--- config.mk ---
export PLATFORM = asap7
export DESIGN_NAME = hex_scan_display
export DESIGN_NICKNAME = d
export VERILOG_FILES = /design/src/rtl/hex_scan_display.sv
export SDC_FILE = /design/constraint.sdc
export NUM_CORES = 1
export LEC_CHECK = 0
export ABC_AREA = 0
export CAP_MARGIN = 0
export CORE_ASPECT_RATIO = 1.2
export CORE_MARGIN = 1.2
export CORE_UTILIZATION = 55
export CORNER = BC
export DETAILED_ROUTE_END_ITERATION = 8
export DONT_BUFFER_PORTS = 1
export PLACE_DENSITY = 0.76
export RECOVER_POWER = 25
export SKIP_CTS_REPAIR_TIMING = 1
export SYNTH_ARGS = -nofsm -noshare
export SYNTH_HDL_FRONTEND = slang
export SYNTH_SLANG_ARGS = --single-unit
--- constraint.sdc ---
# times in ps, capacitances in fF
create_clock -name clk_i -period 230 [get_ports clk_i]
set_input_delay 23 -clock clk_i [delete_from_list [all_inputs] [get_ports clk_i]]
set_output_delay 23 -clock clk_i [all_outputs]
set_load 1 [all_outputs]
--- src/rtl/hex_scan_display.sv ---
// Time-multiplexed hex 7-segment scanner with frame-aligned shadow commit,
// per-digit enable mask, decimal points and optional leading-zero blanking.
module hex_scan_display #(
    parameter int unsigned N_DIGITS   = 8,
    parameter int unsigned SCAN_DIV   = 1000,
    parameter int unsigned ACTIVE_LOW = 1,
    parameter int unsigned LZ_BLANK   = 0
) (
    input  logic                    clk_i,
    input  logic                    rst_i,
    input  logic [4*N_DIGITS-1:0]   data_i,
    input  logic [N_DIGITS-1:0]     dp_i,
    input  logic [N_DIGITS-1:0]     en_i,
    input  logic                    load_i,
    output logic                    pending_o,
    output logic                    frame_o,
    output logic [6:0]              hex_o,
    output logic                    dp_o,
    output logic [N_DIGITS-1:0]     an_o
);

    localparam int unsigned       PS_W     = (SCAN_DIV > 1) ? $clog2(SCAN_DIV) : 1;
    localparam int unsigned       IDX_W    = (N_DIGITS > 1) ? $clog2(N_DIGITS) : 1;
    localparam logic [PS_W-1:0]   PS_LAST  = PS_W'(SCAN_DIV - 1);
    localparam logic [IDX_W-1:0]  IDX_LAST = IDX_W'(N_DIGITS - 1);
    localparam logic              INV      = (ACTIVE_LOW != 0);

    logic [PS_W-1:0]       prescaler;
    logic [IDX_W-1:0]      idx;
    logic [4*N_DIGITS-1:0] shadow_data;
    logic [N_DIGITS-1:0]   shadow_dp;
    logic [4*N_DIGITS-1:0] disp_data;
    logic [N_DIGITS-1:0]   disp_dp;
    logic                  tick;
    logic                  wrap;

    logic [3:0]            cur_nib;
    logic                  cur_dp;
    logic                  cur_en;
    logic                  cur_lz;
    logic                  upper_zero;
    logic                  blank;
    logic [N_DIGITS-1:0]   an_hi;
    logic [6:0]            seg_hi;
    logic                  dp_hi;

    function automatic logic [6:0] seg_decode(input logic [3:0] nib);
        case (nib)
            4'h0: seg_decode = 7'h3F;
            4'h1: seg_decode = 7'h06;
            4'h2: seg_decode = 7'h5B;
            4'h3: seg_decode = 7'h4F;
            4'h4: seg_decode = 7'h66;
            4'h5: seg_decode = 7'h6D;
            4'h6: seg_decode = 7'h7D;
            4'h7: seg_decode = 7'h07;
            4'h8: seg_decode = 7'h7F;
            4'h9: seg_decode = 7'h6F;
            4'hA: seg_decode = 7'h77;
            4'hB: seg_decode = 7'h7C;
            4'hC: seg_decode = 7'h39;
            4'hD: seg_decode = 7'h5E;
            4'hE: seg_decode = 7'h79;
            default: seg_decode = 7'h71;
        endcase
    endfunction

    assign tick = (prescaler == PS_LAST);
    assign wrap = tick && (idx == IDX_LAST);

    // Walk digits from the top down so upper_zero means "this and every higher nibble is 0".
    always_comb begin
        cur_nib    = '0;
        cur_dp     = 1'b0;
        cur_en     = 1'b0;
        cur_lz     = 1'b0;
        upper_zero = 1'b1;
        for (int unsigned i = 0; i < N_DIGITS; i++) begin
            upper_zero = upper_zero && (disp_data[4*(N_DIGITS-1-i) +: 4] == 4'h0);
            if (idx == IDX_W'(N_DIGITS - 1 - i)) begin
                cur_nib = disp_data[4*(N_DIGITS-1-i) +: 4];
                cur_dp  = disp_dp[N_DIGITS-1-i];
                cur_en  = en_i[N_DIGITS-1-i];
                cur_lz  = upper_zero;
            end
        end
    end

    always_comb begin
        blank  = !cur_en || ((LZ_BLANK != 0) && (idx != '0) && cur_lz);
        an_hi  = '0;
        for (int unsigned k = 0; k < N_DIGITS; k++) begin
            an_hi[k] = !blank && (idx == IDX_W'(k));
        end
        seg_hi = blank ? 7'h00 : seg_decode(cur_nib);
        dp_hi  = !blank && cur_dp;
    end

    always_ff @(posedge clk_i) begin
        if (rst_i) begin
            prescaler   <= '0;
            idx         <= '0;
            shadow_data <= '0;
            shadow_dp   <= '0;
            disp_data   <= '0;
            disp_dp     <= '0;
            pending_o   <= 1'b0;
            frame_o     <= 1'b0;
            an_o        <= {N_DIGITS{INV}};
            hex_o       <= {7{INV}};
            dp_o        <= INV;
        end else begin
            prescaler <= tick ? '0 : prescaler + 1'b1;
            if (tick) begin
                idx <= (idx == IDX_LAST) ? '0 : idx + 1'b1;
            end
            frame_o <= wrap;
            // Commit reads the old shadow, so a load landing on the wrap cycle stays pending.
            if (wrap && pending_o) begin
                disp_data <= shadow_data;
                disp_dp   <= shadow_dp;
            end
            if (load_i) begin
                shadow_data <= data_i;
                shadow_dp   <= dp_i;
            end
            pending_o <= load_i || (pending_o && !wrap);
            an_o      <= an_hi ^ {N_DIGITS{INV}};
            hex_o     <= seg_hi ^ {7{INV}};
            dp_o      <= dp_hi ^ INV;
        end
    end

endmodule

# Yosys cells after proc, flatten, opt, wreduce, memory -nomap -nowiden
# Memories as Yosys holds them, arrays and structs flattened.
# Index checks and enable logic that the tools add are counted.
# Widths: inputs -> output; s select.
# totals
register_bits,111
mem_bits_ro,112
out_inout_bits,18
memories,1
inputBits,51
elab_cells,67
# classes
reduce_logical,16
n_addsub,2
n_bitwise,3
n_eq_ne,8
muxes,26
# mem_list
memory,words,width,rd,rd_ports_with_merged_regs,write_ports,line,source
(name not given),16,7,1,0,0,48,case (nib)
# ops
op,count
$mux 4,8
$mux 1,16
$eq 3x3->1 const B,4
$logic_and 1x1->1,12
$add 10x1->10 const B,1
$eq 10x10->1 const B,1
$not 8->8,1
$mux 7,1
$not 7->7,1
$eq 3x2->1 const B,2
$add 3x1->3 const B,1
$eq 3x1->1 const B,1
$logic_not 3->1,1
$mux 3,1
$reduce_or 2->1,1
$logic_not 1->1,1
$logic_or 1x1->1,1
$not 1->1,1

# Depth between registers and ports, before layout
# Gate-level depths: netlist (run 1).
# An unclocked memory read counts as a cell.
# depth
word_depth,12
mapped_depth,9
depth_no_buf,7

# Worst setup path after synthesis (run 1)
# OpenSTA, ideal clock, no wires.
# synth_timing
kind,register to register
startpoint,register prescaler[0]
endpoint,register disp_data[0]
path_buffers,2
path_slack_ps,-17.1
setup_time_ps,15.2
stages_incl_launch_ff,9
synth_period_minus_slack_ps,247.1
required_time_ps,214.8
t_arrival_ps,231.9
cell_sequence,DFFHQNx1 > OR3x2 > OR5x2 > OR4x1 > OR2x2 > BUFx6f > BUFx12f > NAND2x1 > OA211x2
# synth_via
elab_chain_len,3
# synth_rtl
item,line,source
from (decl),28,logic [PS_W-1:0] prescaler;
from (signal assigned),113,prescaler <= tick ? '0 : prescaler + 1'b1;
$eq 10x10->1,68,assign tick = (prescaler == PS_LAST);
$logic_and 1x1->1,69,assign wrap = tick && (idx == IDX_LAST);
$logic_and 1x1->1,119,if (wrap && pending_o) begin
to (signal assigned),120,disp_data <= shadow_data;
to (decl),32,logic [4*N_DIGITS-1:0] disp_data;
# Every way passes these cells.
# A chain may end at the register's enable or synchronous reset.

# Final worst setup path (run 1)
# layout_timing
startpoint,register prescaler[3]
endpoint,register disp_dp[7]
# layout_via
elab_chain_len,3
# layout_rtl
item,line,source
$eq 10x10->1,68,
$logic_and 1x1->1,69,
$logic_and 1x1->1,119,
to (signal assigned),121,disp_dp <= shadow_dp;
to (decl),33,logic [N_DIGITS-1:0] disp_dp;
# Every way passes these cells.

==> results of run 1 <==
sequential cells by signal, summed over array words and instances (netlist names):
signal	cells
hex_o	7
idx	3
shadow_data	32
pending_o	1
disp_data	32
disp_dp	8
frame_o	1
dp_o	1
prescaler	10
an_o	8
shadow_dp	8
through the flow:
step / hold WS, ps / setup TNS [ps] / setup WS, ps / std cells / instance area [um^2]
2_1_floorplan: 33.7 / -599 / -15.1 / 550 / 72.2
3_3_place_gp: 20.5 / -482 / -14.3 / 647 / 75.6
3_5_place_dp: 20.7 / -575 / -16.9 / 647 / 75.6
4_1_cts: -33.9 / -470 / -14.7 / 661 / 77.1
5_1_grt: 0.202 / -351 / -11.4 / 784 / 86.9
6_report: 1.97 / -160 / -6.10 / 784 / 86.9
worst max-delay path, stage by stage, from the launching register on:
cell and delay, ps:
DFFHQNx1 45, INVx2 8, OR4x1 24, OR5x2 40, OR4x1 33, OR2x6 27, BUFx4f 19, NAND2x1 8
OA211x2 21
cell type report:
| cell class | count | area (um^2) |
|---|---|---|
| inverter | 83 | 3.69 |
| tap | 90 | 2.62 |
| clock buffer | 12 | 1.34 |
| sequential | 111 | 32.4 |
| timing repair buffer | 168 | 14.1 |
| fill | 639 | 39.1 |
| multi-input combinational | 318 | 32.5 |
| clock inverter | 2 | 0.190 |
cell families (layout without fill, tap and decap cells):
family / Yosys count / count (layout) / share of synthesized area, %
and+or+nand+nor: 194 / 195 / 24.4
adders and majority gates: 1 / 1 / 0.182
buffers and inverters: 122 / 265 / 10.5
DFF: 111 / 111 / 44.8
xor gates and xnor gates: 6 / 6 / 1.33
AOI/OAI and AO/OA: 116 / 116 / 18.8
power breakdown:
part | internal, mW | switching (mW)
Clock | 0.146 | 0.232
Sequential | 0.744 | 0.0153
Combinational | 0.0753 | 0.0518
Total | 0.965 | 0.299
path summary, 6_finish.rpt:
path | end | slack (ps) | cells after the start
setup / recovery | disp_dp[7] | -6 | 8
hold / removal | an_o[5] | 2 | 3
setup reg to reg | disp_dp[7] | -6 | 8
hold reg to reg | prescaler[8] | 47 | 2
cell usage in the layout (no fill, tap or decap), drive strengths merged:
master  instances
NOR2            7
NAND2         108
NOR3            2
XNOR2           4
OA222           1
AO33            1
AND3           12
DFFHQN        111
AOI211          1
OA22            1
INV            85
OAI21           5
MAJ             1
XOR2            2
OA21            5
OR2             9
AO22            1
AO21            8
AO32            1
BUF           180
AO221           5
OA211          86
AND2           20
OR5             4
AOI22           1
OR4            13
OR3            18
AND4            2
routing by layer:
metal	share of wire, %	global-route usage [%]	vias to the layer above	wire length [um]
M3	50	14.3	234	658
M6	0	0	0	0
M1	-	-	2111	-
M5	3.1	2.56	0	41
M4	8.9	2.85	37	117
M7	0	0	-	0
M2	38	16.6	2708	494
==> flow_summary.toml, run 1 <==
[finish]
drive_above_1_share_pct = 46.8
fin_nets = 742
antenna_cells = 0
post-route-util_pct = 69.0
area_growth_pct = 20.3

[synthesis]
synth_ff_type = "DFFHQNx1"
ys_async_sr_fraction_pct = 0
syn_nets = 601
synthCells = 550
avgSynthCellArea_um2 = 0.131
ys_types = 37
yosys-top-cells-count = "111 x DFFHQNx1, 108 x NAND2x1, 86 x OA211x2, 80 x INVx1, 25 x BUFx2"
netlist.area_leader.share_pct = 44.8
synth.most_common_cell = "DFFHQNx1"
synth_area_leader_cell = "DFFHQNx1"
synth-seq-area-share_pct = 44.8
ys_ff_latch = 111
syn_area_um2 = 72.2
synthTopCellsByArea = "DFFHQNx1 45%, OA211x2 14%, NAND2x1 13%, INVx1 4.8%, BUFx2 2.5%"
synth_warnings = 1

[route]
drc = 0
avgRoutedWirePerCell_um = 1.67
drtPass1Iterations = 4
via_per_inst = 6.49
drt_iter0_markers = 178
antenna_left = 0
drt_wl_total_um = 1310
num_vias = 5090

[floorplan]
core-area_um2 = 126
floorplan.initialDensity_pct = 57.3
num_io_pins = 69
die-area_um2 = 192
die_w_um = 12.9
die_h_um = 15.0
row_count = 45

[global_route]
grt_pass1_wl_um = 1910
grt_pass1_vias = 4204
grt_use_total_pct = 7.42
overflow = 0
grt_max_degree = 89

[timing]
rsz0062_at_grt = "true"
post-route-period-util_pct = 103
finalWorstSetupSlack_ps = -6.10
tightest_slew_ps = 138
setup_violations = 38
slew-limit-headroom_pct = 57.0
slew_viol_final = 0
finalHoldViolCount = 0
clock.fmax_ghz = 4.24
final.setup_skew_ps = 3.95
post-route-min-period_ps = 236

[power]
p_leak_nw = 60.8
p_total_mw = 1.26
vdd_drop_max_v = 0.00593
power_density_mw_per_mm2 = 14500

[status]
outcome = "finished, violations left"
failed_checks = "setup timing"

[worst_setup_path]
regToRegStartpoint = "prescaler[3]"
worst-setup-path-type = "flip-flop to flip-flop"
cp-start-kind = "flip-flop"
cp.arrival_ps = 278
crit_fanout = 7
critPathRequiredTime_ps = 272
endpoint_kind = "flip-flop"
critPathLaunch = "prescaler[3]"

[clock_network]
numCtsBuffers = 9
clk_latency_ps = 50
clockBufferDepth = 2
cts.sink_count = 111
clkSlewWorstSetupHoldPaths_ps = 23
ctsHtreeMaxLevel = 3
cts_tree = "built"
root_buffer = "BUFx4"

[hold_path]
min_from = "en_i[5]"
hp-class = "primary input to flip-flop"

[run]
drv_cap = 0

[placed_design]
io_buffers = 0
place_congestion = 0.575
dp_hpwl_um = 876
(Power assumes the default switching activity.)
==> inputs of run 2 (changes only) <==
CORE_UTILIZATION = 40   (was 55)
PLACE_DENSITY = unset   (was 0.76)
==> flow_summary.toml, run 2 (synthesis gave the netlist of run 1 again) <==
[global_route]
grt_max_degree = 89
overflow = 0
grt_pass1_vias = 4264
grt_use_total_pct = 6.16
grt_pass1_wl_um = 2010

[floorplan]
die-area_um2 = 251
floorplan.initialDensity_pct = 41.4
num_io_pins = 69
die_h_um = 17.1
core-area_um2 = 175
die_w_um = 14.7
row_count = 53

[power]
p_leak_nw = 61.1
p_total_mw = 1.41
power_density_mw_per_mm2 = 15800
vdd_drop_max_v = 0.00410

[route]
antenna_left = 0
drt_iter0_markers = 235
drc = 0
drt_wl_total_um = 1390
avgRoutedWirePerCell_um = 1.71
num_vias = 5109
via_per_inst = 6.25
drtPass1Iterations = 4

[clock_network]
ctsHtreeMaxLevel = 3
clockBufferDepth = 2
cts.sink_count = 111
clkSlewWorstSetupHoldPaths_ps = 24
root_buffer = "BUFx4"
cts_tree = "built"
clk_latency_ps = 51
numCtsBuffers = 9

[finish]
drive_above_1_share_pct = 47.8
area_growth_pct = 23.7
layout_common_cells = "138 x BUFx2, 109 x DFFHQNx1, 108 x NAND2x1"
final-instance-count-excl-fill = 817
mostFrequentLayoutCell = "BUFx2"
top_regs = "disp_data (32), shadow_data (32), prescaler (10)"
antenna_cells = 0
fin_nets = 757

[placed_design]
dp_cells = 661
dp_hpwl_um = 948
io_buffers = 0
place_congestion = 0.578

[hold_path]
hp-class = "primary input to flip-flop"

[worst_setup_path]
cp-start-kind = "flip-flop"
critPathMostFrequentCell = "OR4x1"
cp_slowest_stage_delay_ps = 48
cp_slowest_cell = "DFFHQNx1"
worst-setup-path-type = "flip-flop to flip-flop"
worst-r2r-setup-slack_ps = -9
worstPathCellList = "INVx2, OR4x1, OR5x2, OR4x1, OR2x6, BUFx12f, NAND2x1, OA211x2"
endpoint_kind = "flip-flop"
cp.arrival_ps = 282
crit_fanout = 12
critPathRequiredTime_ps = 272

[timing]
setup_violations = 38
tightest_slew_ps = 171
final.setup_skew_ps = 3.60
setup-tns-final_ps = -250
clock.fmax_ghz = 4.18
whs_ps = 1.94
post-route-min-period_ps = 239
finalWorstSetupSlack_ps = -9.25
post-route-period-util_pct = 104
finalHoldViolCount = 0
slew-limit-headroom_pct = 46.6
slew_viol_final = 0
rsz0062_at_grt = "true"

[run]
drv_cap = 0

[status]
failed_checks = "setup timing"
outcome = "finished, violations left"
==> run 2: cell count changes in the layout (fill, tap and decap cells not counted), moves of 2 or more <==
cell / delta
BUFx4f: -3
BUFx3: -9
BUFx6f: +2
BUFx2: +25
BUFx24: +2
==> run 2: final cells by class <==
type	instances	area, um^2
Fill cell	848	85.3
Clock inverter	3	0.496
Tap cell	106	3.09
Inverter	83	3.69
Timing Repair Buffer	184	15.1
Multi-Input combinational cell	317	32.4
Sequential cell	111	32.4
Clock buffer	13	2.14
==> run 2: per-stage QoR <==
step	instance area (um^2)	setup WS, ps	util (%)
6_report	89.3	-9.25	51.2
5_1_grt	89.3	-14.0	51.2
4_1_cts	78.4	-20.9	44.9
3_5_place_dp	75.8	-21.9	43.4
3_3_place_gp	75.8	-16.1	43.4
2_1_floorplan	72.2	-15.1	-
==> run 2: power by group <==
part           internal [mW]  switching [mW]
clock                  0.260           0.256
sequential             0.744          0.0152
combinational         0.0833          0.0541
total                   1.09           0.325
==> run 2: path summary, 6_finish.rpt <==
check                from              end  depth (start not counted)
min reg2reg  prescaler[8]     prescaler[8]                          2
max reg2reg  prescaler[3]       disp_dp[3]                          8
max          prescaler[3]       disp_dp[3]                          8
min            data_i[26]  shadow_data[26]                          3
==> run 2: critical path: cells and delay by family, from the launching register on <==
kind                   cells  cell delay, ps
AND/OR/NAND/NOR            5             129
AO/OA/AOI/OAI              1              20
buffers and inverters      2              26
flip-flops                 1              48
==> run 2: per-layer routing <==
| layer | GRT usage, % | share of wire [%] | up-vias | wire, um |
|---|---|---|---|---|
| M7 | 0 | 0 | - | 0 |
| M6 | 0 | 0 | 0 | 0 |
| M5 | 3.21 | 4.5 | 0 | 63 |
| M4 | 2.22 | 7.0 | 47 | 98 |
| M3 | 11.2 | 48 | 201 | 668 |
| M2 | 13.7 | 40 | 2719 | 564 |
| M1 | - | - | 2142 | - |
==> inputs of run 3 (changes only) <==
HOLD_SLACK_MARGIN = 10.0   (was unset)
==> flow_summary.toml, run 3 (synthesis gave the netlist of run 1 again) <==
[status]
outcome = "finished, violations left"
failed_checks = "setup timing"

[worst_setup_path]
crit_buf_inv = 2
critPathMostFrequentCell = "OR4x1"
reg2reg_depth = 8
regToRegStartpoint = "prescaler[3]"
worstPathCellList = "INVx2, OR4x1, OR5x2, OR4x1, OR2x6, BUFx6f, NAND2x1, OA211x2"
critical-path-top-delay-family = "simple AND/OR/NAND/NOR gates"
cp-start-kind = "flip-flop"
worst-r2r-setup-slack_ps = -8
worst-setup-path-type = "flip-flop to flip-flop"
critPathRequiredTime_ps = 273
endpoint_kind = "flip-flop"
crit_fanout = 16
r2r_end = "disp_data[29]"
cp.arrival_ps = 281
cp_slowest_stage_delay_ps = 48
cp_slowest_cell = "DFFHQNx1"

[global_route]
grt_use_total_pct = 6.16
grt_max_degree = 89
overflow = 0
grt_pass1_vias = 4264
grt_pass1_wl_um = 2010

[floorplan]
core-area_um2 = 175
die_h_um = 17.1
die_w_um = 14.7
num_io_pins = 69
floorplan.initialDensity_pct = 41.4
row_count = 53
die-area_um2 = 251

[timing]
finalWorstSetupSlack_ps = -8.48
slew_viol_final = 0
rsz0062_at_grt = "true"
setup-tns-final_ps = -245
slew-limit-headroom_pct = 49.7
post-route-period-util_pct = 104
post-route-min-period_ps = 238
final.setup_skew_ps = 3.61
finalHoldViolCount = 0
clock.fmax_ghz = 4.19
tightest_slew_ps = 161
setup_violations = 38
whs_ps = 2.22

[finish]
layout_common_cells = "138 x BUFx2, 109 x DFFHQNx1, 108 x NAND2x1"
drive_above_1_share_pct = 47.8
fin_nets = 757
mostFrequentLayoutCell = "BUFx2"
area_growth_pct = 23.7
fill_cells = 863
top_regs = "disp_data (32), shadow_data (32), prescaler (10)"
antenna_cells = 0

[power]
vdd_drop_max_v = 0.00410
power_density_mw_per_mm2 = 15800
p_leak_nw = 61.4

[clock_network]
root_buffer = "BUFx4"
cts_tree = "built"
clkSlewWorstSetupHoldPaths_ps = 24
ctsHtreeMaxLevel = 3
clockBufferDepth = 2
numCtsBuffers = 9
cts.sink_count = 111
clk_latency_ps = 51

[route]
via_per_inst = 6.19
num_vias = 5055
drt_iter0_markers = 231
avgRoutedWirePerCell_um = 1.70
drc = 0
drtPass1Iterations = 4
drt_wl_total_um = 1390
antenna_left = 0

[hold_path]
hp-class = "primary input to flip-flop"
min_to = "shadow_data[26]"
min_from = "data_i[26]"
hold-path-cell-count = 3

[placed_design]
io_buffers = 0
place_congestion = 0.578
dp_hpwl_um = 948

[run]
drv_cap = 0
run 3: cell counts in the layout (fill, tap and decap cells not counted):
No cell type changed its count.
run 3: power by group:
part	leakage [nW]	total [mW]	switching, mW	internal, mW
clock	2.14	0.515	0.255	0.260
sequential	17.6	0.759	0.0151	0.744
combinational	41.7	0.136	0.0537	0.0820
total	61.4	1.41	0.324	1.09
run 3: worst max path at each step:
stage	start	cells after the start	to	slack, ps
final	prescaler[3]	8	disp_data[29]	-8
after global routing	prescaler[3]	8	disp_data[28]	-14
after CTS	prescaler[3]	8	disp_data[25]	-21
after detailed placement	prescaler[3]	8	disp_data[25]	-22
after global placement	prescaler[3]	8	disp_data[25]	-16
after floorplan	prescaler[0]	8	disp_data[0]	-15
run 3: final cells by class:
| cell class | instances | area [um^2] | share of cell area, % |
|---|---|---|---|
| clock buffer | 13 | 2.14 | 2.40 |
| clock inverter | 3 | 0.496 | 0.555 |
| inverter | 83 | 3.69 | 4.13 |
| multi-input combinational | 317 | 32.4 | 36.2 |
| sequential | 111 | 32.4 | 36.3 |
| tap | 106 | 3.09 | 3.46 |
| timing repair buffer | 184 | 15.1 | 16.9 |
run 3: worst min-delay path, delay by kind of cell:
| family | cells | cell delay [ps] |
|---|---|---|
| AOI/OAI and AO/OA | 1 | 20 |
| buffers and inverters | 2 | 23 |
run 3: per-stage QoR:
step,instances,util (%),worst slack [ps],cell area [um^2],total power [mW]
finish,817,51.2,-8.48,89.3,1.41
CTS,677,44.9,-20.9,78.4,1.36
floorplan,550,-,-15.1,72.2,0.861
global route,817,51.2,-13.9,89.3,1.45
detailed placement,661,43.4,-21.9,75.8,0.870
global placement,661,43.4,-16.1,75.8,0.869
run 3: metal layers:
layer,GRT usage [%],wire [um]
M7,0,0
M4,2.22,93
M5,3.21,59
M2,13.7,558
M3,11.2,676
M6,0,0
